## src/rtl/pc_stack.sv

```systemverilog
// pc_stack: program counter with a small LIFO return-address stack.
// Commands per edge, highest priority first: ret, call, load, inc, hold.
// Stack overflow (call while full) and underflow (ret while empty) set a
// sticky error flag and leave PC and stack untouched.
module pc_stack #(
  parameter int WIDTH = 16,
  parameter int DEPTH = 4
) (
  input  logic             clk,
  input  logic             reset,
  input  logic [WIDTH-1:0] in,
  input  logic             load,
  input  logic             inc,
  input  logic             call,
  input  logic             ret,
  output logic [WIDTH-1:0] out,
  output logic             stk_empty,
  output logic             stk_full,
  output logic             stk_err
);

  localparam int AW  = $clog2(DEPTH);
  localparam int SPW = AW + 1;
  localparam logic [SPW-1:0] SP_MAX = SPW'(DEPTH);

  logic [WIDTH-1:0] stack [DEPTH];
  logic [SPW-1:0]   sp;
  logic [SPW-1:0]   sp_next;
  logic [SPW-1:0]   sp_dec;
  logic [WIDTH-1:0] out_next;
  logic [WIDTH-1:0] out_inc;
  logic             push;
  logic             err_next;

  // Next-state decode: one action per edge, ret beats call beats load beats inc.
  // stk_empty/stk_full are registered decodes of sp, so they stand in for
  // (sp==0) and (sp==DEPTH) here.
  always_comb begin
    out_inc  = out + {{(WIDTH-1){1'b0}}, 1'b1};
    sp_dec   = sp - {{AW{1'b0}}, 1'b1};
    push     = 1'b0;
    err_next = stk_err;
    out_next = out;
    sp_next  = sp;
    if (ret) begin
      if (!stk_empty) begin
        out_next = stack[sp_dec[AW-1:0]];
        sp_next  = sp_dec;
      end else begin
        err_next = 1'b1;
      end
    end else if (call) begin
      if (!stk_full) begin
        push     = 1'b1;
        out_next = in;
        sp_next  = sp + {{AW{1'b0}}, 1'b1};
      end else begin
        err_next = 1'b1;
      end
    end else if (load) begin
      out_next = in;
    end else if (inc) begin
      out_next = out_inc;
    end else begin
      out_next = out;
    end
  end

  // PC, stack pointer and status flags; everything observable is registered.
  always_ff @(posedge clk or posedge reset) begin
    if (reset) begin
      out       <= {WIDTH{1'b0}};
      sp        <= {SPW{1'b0}};
      stk_empty <= 1'b1;
      stk_full  <= 1'b0;
      stk_err   <= 1'b0;
    end else begin
      out       <= out_next;
      sp        <= sp_next;
      stk_empty <= (sp_next == {SPW{1'b0}});
      stk_full  <= (sp_next == SP_MAX);
      stk_err   <= err_next;
    end
  end

  // Return-address storage; contents above sp are never read, so no reset.
  always_ff @(posedge clk) begin
    if (push) begin
      stack[sp[AW-1:0]] <= out_inc;
    end
  end

endmodule
```

## config.mk

```make
export PLATFORM = ihp-sg13g2
export DESIGN_NAME = pc_stack
export DESIGN_NICKNAME = d
export VERILOG_FILES = /design/src/rtl/pc_stack.sv
export SDC_FILE = /design/constraint.sdc
export NUM_CORES = 1
export LEC_CHECK = 0
export BUFFER_PORTS_ARGS = -buffer_cell sg13g2_buf_2
export CAP_MARGIN = 20
export CORE_UTILIZATION = 53
export DETAILED_ROUTE_END_ITERATION = 10
export PLACE_DENSITY = 0.76
export SLEW_MARGIN = 10
export SYNTH_ARGS = -nofsm -noshare
export SYNTH_HDL_FRONTEND = slang
export SYNTH_SLANG_ARGS = --single-unit
```

## constraint.sdc

```tcl
create_clock -name clk -period 2.5 [get_ports clk]
set_input_delay 0.125 -clock clk [delete_from_list [all_inputs] [get_ports clk]]
set_output_delay 0.125 -clock clk [all_outputs]
set_load 0.02 [all_outputs]
```

==> run metrics, run 1 <==
Syn Std Cell Area=between 0.007 and 0.008 mm2; DR vias=3586; Post-Route WL=about 15000 um; arrival time at the worst endpoint=1800 ps; Fmax=~630 MHz; Worst setup SP type=flop; vias in the first global route=about 3600; setup bufs post-CTS=0; Die H=approximately 160 um; worst path cell trace=nand3_1, nor4_1, xnor2_1, o21ai_1; Net count, final=590; vias per cell=6.23; dpl hpwl=~12000 um; I/O Pins=41; CTS resizes=0; Residual DRC=0; FF-to-FF setup slack=~910 ps; Ys Warns=1; worst-path fanout max=7; CP Class=reg2reg; Metal4 wire length=roughly 800 um; final hold violation count=0; Max stage delay cell, worst path=nor4_1; critical path's top delay family=simple AND/OR/NAND/NOR gates; wire per inst=26.3 um; Worst Slack Setup Final=roughly 910 ps; mux cell area share after synthesis=under 10%; largest net degree at the start of global routing=17; die area=about 0.025 mm2; Fin Hold WS=approximately 22 ps; share of the core filled with cells=64.3%; Initial Utilization=around 56%; Leakage=between 300 and 400 nW; Post-Layout Cell Count=between 500 and 600; grt ovf=0; worst vdd ir=6.62 mV; global-route wire length before repair=24200 um; Worst setup EP type=flop; Unique masters post-synth=30; Tapcells=0; crit path to=stack[3][14]; Core ar.=0.0142 mm2; Reg-to-Reg Start=out[1]; largest family of logic cells by synthesized area=compound AO/OA/AOI/OAI gates; CTS Sinks=86; crit path time final=1590 ps; total power=around 5.6 mW; RR Endpoint=stack[3][14]; clk slew on worst S/H paths=30 ps; DRT Pass-1 Iters=4; # setup viols final=0; # rows=31; Metal2 Wirelength=slightly below 8000 um; CTS tree=done; Worst Hold Class=in2reg; CTS root buffer=buf_4; Avg Synthesized Cell Area=roughly 18 um2; post-synthesis simple-gate area fraction=approximately 14%; CTS HTree Levels=4; synthesis-to-finish area growth=15.8%; final slew viol count=0; DIE WIDTH=~160 um; worst-margin pin slew=around 560 ps; Fin Setup TNS=0 ps; Post-synth top flop=dfrbpq_1; worst-case clock buffer depth=2; max_slew headroom=between 70% and 80%; status=finished with violations; RSZ-0062 raised after global routing=false; WL Metal3=6620 um; port bufs=40; Worst R2R Path Depth=4; #FFs+latches synth=between 80 and 90; CTS buffer count=17; antenna viol nets, final=0; Worst path depth=4; Place WS=around 900 ps; layout cell share with drive strength beyond 1=10.2%; max-fanout violation count=1; post-synthesis xor/xnor area fraction=between 3 and 4%; final worst-path cycle share=a little under two thirds; Critical Path RT=approximately 2700 ps; gr usage total=between 8 and 9%; P per Cell Area=about 610 mW/mm2; fin area=about 0.0092 mm2; Compound-Gate Fraction of Synth Area=14.9%; antenna violations before repair=0; Crit path largest cell delay=between 400 and 500 ps; violation count after the first detailed-route iteration=approximately 220; Seq/Total Area, Yosys=roughly 53%; Mapped Cells=approximately 440; dpl cells=between 500 and 600; GP Congestion=roughly 0.44; latest clock arrival within the worst-skew pair=between 300 and 400 ps; Hold-fix buffers, CTS=1; final clock skew=just under 6 ps; antenna cells=0; CP bufs+invs=0; Setup crit start=out[1]; Placed Instance Area=slightly below 0.009 mm2; violated checks=fanout limit; max-cap viol count=0
==> cells by family after synthesis <==
kind of cell,count (synthesis)
mux,23
other cells,1
buf+inv,53
simple gates,136
compound gates,125
xor+xnor,18
flops,86
==> metal layers <==
metal / track usage, % / vias up / part of all wire, %
Metal1: - / 1814 / -
Metal2: 22.6 / 1628 / 51
Metal3: 13.5 / 142 / 44
Metal4: 0.148 / 2 / 5.2
Metal5: 0 / - / 0.079
==> cells in the mapped netlist, types with 8 or more instances <==
master    count  share of area [%]
xnor2_1      13                2.4
o21ai_1      37                4.2
inv_1        17                1.2
nand2_1      38                3.5
dfrbpq_1     86                 53
a21oi_1      71                8.1
nor2_1       62                5.7
a22oi_1      10                1.4
buf_1        23                2.1
buf_2        10                1.1
mux4_1       16                7.7
nand3_1       8               0.92
==> sequential cells by signal (all words and copies together), names as in the netlist <==
name,cells
stack,64
stk_full,1
stk_empty,1
stk_err,1
out,16
sp,3
==> worst register-to-register path, delay by kind of cell (launching register included) <==
kind            cells  stage delay (ps)
flops               1              250
xor+xnor            1              340
compound gates      1              130
simple gates        2              740
==> layout make-up <==
type,instances,area (um2)
sequential,86,4210
inverter,17,92.5
fill,683,5080
multi-input combinational,302,3270
clock buffer,17,392
clock inverter,10,54.4
timing repair buffer,80,662
tie,64,464
==> placed cells by master (no fill, tap or decap), types with 7 or more instances in the layout <==
cell type and count:
a22oi_1 10, nor2_1 62, nand3_1 8, mux2_1 7, mux4_1 16, o21ai_1 37, buf_8 16, xnor2_1 13
tiehi 64, buf_1 39, inv_1 27, nand2_1 38, buf_2 40, dfrbpq_1 86, a21oi_1 71
==> where the power goes <==
group,internal [mW],total (mW),switching [mW]
sequential,2.74,3.06,0.312
clock,0.496,0.861,0.365
combinational,0.743,1.65,0.910
total,3.98,5.57,1.59
==> how the worst min path moves through the flow <==
stage	start	endpoint	slack, ps	cells past startpoint
final	load	out[5]	20	3
after global routing	load	out[5]	0.7	3
after CTS	load	out[5]	10	3
after detailed placement	stack[3][8]	stack[3][8]	280	2
after global placement	stack[3][8]	stack[3][8]	270	2
after floorplan	inc	out[5]	240	2
No activity file was read; power rests on OpenSTA's default activity.
==> run 2: changes to the inputs <==
==> constraint.sdc (replaced) <==
create_clock -name clk -period 1.5 [get_ports clk]
set_input_delay 0.075 -clock clk [delete_from_list [all_inputs] [get_ports clk]]
set_output_delay 0.075 -clock clk [all_outputs]
set_load 0.02 [all_outputs]
==> run metrics, run 2 (synthesis gave the netlist of run 1 again) <==
synthesis-to-finish area growth=18.0% (was 15.8%); final worst-path cycle share=88.0% (was 63.7%); crit path to=stack[1][13] (was stack[3][14]); worst vdd ir=10.9 mV (was 6.62 mV); fin area=0.00933 mm2 (was 0.00915 mm2); # setup viols final=0 (unchanged); worst-case clock buffer depth=2 (unchanged); Worst setup EP type=flop (unchanged); final slew viol count=0 (unchanged); latest clock arrival within the worst-skew pair=340 ps (was 350 ps); DRT Pass-1 Iters=4 (unchanged); Reg-to-Reg Start=out[3] (was out[1]); Critical Path RT=1700 ps (was 2710 ps); antenna violations before repair=0 (unchanged); GR Util Metal2=20.9% (was 22.6%); Leakage=363 nW (was 372 nW); P per Cell Area=994 mW/mm2 (was 609 mW/mm2); FF-to-FF setup slack=180 ps (was 910 ps); antenna viol nets, final=0 (unchanged); Residual DRC=0 (unchanged); vias per cell=5.93 (was 6.23); port bufs=40 (unchanged); worst-margin pin slew=352 ps (was 564 ps); DR vias=3540 (was 3586); Tapcells=0 (unchanged); DIE WIDTH=157 um (unchanged); status=finished with violations (unchanged); crit path time final=1320 ps (was 1590 ps); CTS HTree Levels=4 (unchanged); max-fanout violation count=1 (unchanged); Worst Hold Class=in2reg (unchanged); max_slew headroom=86.0% (was 77.5%); Placed Instance Area=0.00884 mm2 (was 0.00869 mm2); Metal2 Wirelength=7620 um (was 7740 um); layout cell share with drive strength beyond 1=10.7% (was 10.2%); violation count after the first detailed-route iteration=241 (was 222); grt ovf=0 (unchanged); antenna cells=0 (unchanged); CP Class=reg2reg (unchanged); vias in the first global route=3690 (was 3569); Fmax=757 MHz (was 628 MHz); max reg flops=64 (unchanged); wire per inst=23.9 um (was 26.3 um); Core ar.=0.0142 mm2 (unchanged); Metal4 usage=0.0924% (was 0.148%); final hold violation count=0 (unchanged); die area=0.0247 mm2 (unchanged); most frequent cells in the layout=dfrbpq_1 (86), a21oi_1 (71), tiehi (64) (unchanged); arrival time at the worst endpoint=1520 ps (was 1800 ps); max-cap viol count=0 (unchanged); RSZ-0062 raised after global routing=false (unchanged); GP Congestion=0.436 (unchanged); Die H=157 um (unchanged); gr usage total=8.32% (was 8.81%); Metal4 wire length=356 um (was 796 um); CTS tree=done (unchanged); Initial Utilization=55.6% (unchanged); I/O Pins=41 (unchanged); Setup crit start=out[3] (was out[1]); RR Endpoint=stack[1][13] (was stack[3][14]); CTS buffer count=17 (unchanged); clk slew on worst S/H paths=30 ps (about the same); WL Metal3=6320 um (was 6620 um); Worst setup SP type=flop (unchanged); # rows=31 (unchanged); CTS Sinks=86 (unchanged); dpl hpwl=11300 um (was 11700 um); leading cell type in the layout, fill and taps excluded=dfrbpq_1 (unchanged); GR Util Metal3=13.1% (was 13.5%); final clock skew=7.02 ps (was 5.80 ps); Net count, final=611 (was 590); largest net degree at the start of global routing=17 (unchanged); Worst R2R Path Depth=6 (was 4); Fin Setup TNS=0 ps (unchanged); CTS root buffer=buf_4 (unchanged); grt peak-use layer=Metal2 (unchanged); worst-path fanout max=6 (was 7); global-route wire length before repair=23300 um (was 24200 um); setup bufs post-CTS=0 (unchanged); Post-Route WL=14300 um (was 15200 um); violated checks=fanout limit (unchanged)
## run 2: timing repair
action,CTS,global route
hold buffers,2,0
setup endpoints to repair,0,3
hold endpoints to repair,1,0
gates resized for setup,0,1
## run 2: worst max-delay path: stages (launching register included)
cell and delay (ps):
dfrbpq_1 240, nand3_1 130, buf_1 170, nor4_1 170, buf_1 150, xnor2_1 220
a21oi_1 120
## run 2: worst min path at each step
stage,start,end,depth (start not counted)
finish,in[2],out[2],5
global route,in[2],out[2],5
CTS,in[2],out[2],5
detailed placement,inc,out[5],3
global placement,inc,out[5],3
floorplan,inc,out[5],2
## run 2: power by group
part | total (mW) | switching (mW) | internal [mW]
sequential | 5.03 | 0.455 | 4.58
clock | 1.41 | 0.586 | 0.824
combinational | 2.84 | 1.55 | 1.29
## run 2: through the flow
step                      power, mW  hold slack, ps  cells  setup slack, ps  utilization (%)
after floorplan                7.01             188    505              214                -
after global placement         7.75             265    568              221             62.1
after detailed placement       7.88             264    568              174             62.1
after CTS                      9.31            15.2    597              151             65.5
after global routing           9.81            18.6    597             48.4             65.6
final                          9.28            32.6    597              179             65.6
## run 2: cell type report
| type | instances | area, um2 |
|---|---|---|
| clock inverters | 10 | 54.4 |
| flip-flops and latches | 86 | 4210 |
| repair buffers | 101 | 831 |
| fillers | 681 | 4900 |
| tie cells | 64 | 464 |
| multi-input cells | 302 | 3280 |
| inverters | 17 | 92.5 |
| clock buffers | 17 | 392 |
## run 2: per-layer routing
metal | vias up | part of all wire, %
Metal5 | - | 0.0070
Metal1 | 1862 | -
Metal3 | 78 | 44
Metal2 | 1598 | 53
Metal4 | 2 | 2.5
==> run 3: changes to the inputs <==
--- a/config.mk
+++ b/config.mk
@@ -8,8 +8,9 @@
 export BUFFER_PORTS_ARGS = -buffer_cell sg13g2_buf_2
 export CAP_MARGIN = 20
 export CORE_UTILIZATION = 53
+export CTS_BUF_LIST = sg13g2_buf_8
 export DETAILED_ROUTE_END_ITERATION = 10
-export PLACE_DENSITY = 0.76
+export PLACE_DENSITY = 0.85
 export SLEW_MARGIN = 10
 export SYNTH_ARGS = -nofsm -noshare
 export SYNTH_HDL_FRONTEND = slang
==> run metrics, run 3 (synthesis gave the netlist of run 1 again) <==
Core ar.=0.0142 mm2 (unchanged); Worst setup EP type=flop (unchanged); arrival time at the worst endpoint=1490 ps (was 1520 ps); worst-path fanout max=7 (was 6); FF-to-FF setup slack=100 ps (was 180 ps); global-route wire length before repair=23100 um (was 23300 um); CTS HTree Levels=4 (unchanged); Metal4 wire length=703 um (was 356 um); final hold violation count=0 (unchanged); gr usage total=8.24% (was 8.32%); antenna viol nets, final=0 (unchanged); Min-Delay Path Depth=3 (was 5); worst vdd ir=10.2 mV (was 10.9 mV); CP Class=reg2reg (unchanged); CTS Sinks=86 (unchanged); RSZ-0062 raised after global routing=false (unchanged); WL Metal3=6140 um (was 6320 um); final worst-path cycle share=93.0% (was 88.0%); antenna violations before repair=0 (unchanged); Tapcells=0 (unchanged); RR Endpoint=stack[1][12] (was stack[1][13]); Hold-fix buffers, CTS=0 (was 2); # rows=31 (unchanged); setup bufs post-CTS=0 (unchanged); grt ovf=0 (unchanged); Leakage=375 nW (was 363 nW); Setup crit start=out[8] (was out[3]); max-fanout violation count=1 (unchanged); status=finished with violations (unchanged); Fmax=716 MHz (was 757 MHz); layout cell share with drive strength beyond 1=11.5% (was 10.7%); vias per cell=6.16 (was 5.93); DRT Pass-1 Iters=4 (unchanged); final slew viol count=0 (unchanged); port bufs=40 (unchanged); crit path time final=1400 ps (was 1320 ps); die area=0.0247 mm2 (unchanged); Worst setup SP type=flop (unchanged); CTS buffer count=17 (unchanged); HP Start=inc (was in[2]); leading cell type in the layout, fill and taps excluded=dfrbpq_1 (unchanged); Fillers=638 (was 681); dpl hpwl=11600 um (was 11300 um); Die H=157 um (unchanged); Post-Route WL=14800 um (was 14300 um); clk slew on worst S/H paths=30 ps (about the same); Residual DRC=0 (unchanged); Fin Hold WS=37.1 ps (was 32.6 ps); violated checks=fanout limit (unchanged); # setup viols final=0 (unchanged); I/O Pins=41 (unchanged); latest clock arrival within the worst-skew pair=230 ps (was 340 ps); dpl cells=563 (was 568); hold worst-path end=out[5] (was out[2]); CTS tree=done (unchanged); Critical Path RT=1590 ps (was 1700 ps); Reg-to-Reg Start=out[8] (was out[3]); synthesis-to-finish area growth=17.4% (was 18.0%); largest net degree at the start of global routing=17 (unchanged); GP Congestion=0.440 (was 0.436); most frequent cells in the layout=dfrbpq_1 (86), a21oi_1 (71), tiehi (64) (unchanged); P per Cell Area=1000 mW/mm2 (was 994 mW/mm2); Metal2 Wirelength=7910 um (was 7620 um); CTS root buffer=buf_8 (was buf_4); max_slew headroom=88.5% (was 86.0%); DIE WIDTH=157 um (unchanged); DR vias=3637 (was 3540); Post-Layout Cell Count=590 (was 597); worst-margin pin slew=287 ps (was 352 ps); CTS resizes=0 (unchanged); fin area=0.00928 mm2 (was 0.00933 mm2); Worst R2R Path Depth=6 (unchanged); max reg flops=64 (unchanged); antenna cells=0 (unchanged); max-cap viol count=0 (unchanged); vias in the first global route=3585 (was 3690); final clock skew=4.48 ps (was 7.02 ps); violation count after the first detailed-route iteration=175 (was 241); Net count, final=604 (was 611); Fin Setup TNS=0 ps (unchanged); Worst Hold Class=in2reg (unchanged); wire per inst=25.0 um (was 23.9 um); Initial Utilization=55.6% (unchanged); worst-case clock buffer depth=2 (unchanged); Placed Instance Area=0.00883 mm2 (was 0.00884 mm2)
==> run 3: changes by cell type in the layout (fill, tap and decap cells not counted) <==
cell,change
buf_1,-10
buf_8,+1
dlygate4sd3_1,-2
nor3_2,-1
buf_2,+3
buf_4,+1
nor3_1,+1
==> run 3: layer usage <==
metal / track usage [%] / share of wire (%) / vias up
Metal1: - / - / 1841
Metal2: 21.8 / 54 / 1688
Metal3: 12.0 / 42 / 108
Metal4: 0.277 / 4.8 / 0
Metal5: 0 / 0 / -
==> run 3: how the worst max path moves through the flow <==
stage and end:
2_1_floorplan out[14], 3_3_place_gp stack[1][12], 3_5_place_dp stack[0][14], 4_1_cts stack[0][12]
5_1_grt stack[0][12], 6_report stack[1][12]
==> run 3: critical path: stages (launching register included) <==
cell and delay, ps:
dfrbpq_1 250, nand4_1 220, buf_1 130, nor3_2 140, and3_1 180, xnor2_1 210, a21oi_1 130
==> run 3: final cells by class <==
cell class                 count  area, um2  share of cell area [%]
inverter                      17       92.5                   0.997
tie                           64        464                    5.00
clock buffer                  17        401                    4.32
sequential                    86       4210                    45.4
clock inverter                10       54.4                   0.586
multi-input combinational    302       3270                    35.3
timing repair buffer          94        782                    8.42
==> run 3: where the power goes <==
part / total [mW] / switching [mW] / internal [mW]
clock network: 1.43 / 0.589 / 0.845
logic: 2.80 / 1.53 / 1.27
registers: 5.08 / 0.505 / 4.58
==> run 3: per-stage QoR <==
stage / setup WS, ps / power [mW] / utilization (%)
floorplan: 214 / 7.01 / -
detailed placement: 163 / 7.86 / 62.0
global route: 9.88 / 9.78 / 65.2
finish: 104 / 9.32 / 65.2
global placement: 232 / 7.68 / 62.0
CTS: 140 / 9.32 / 65.2
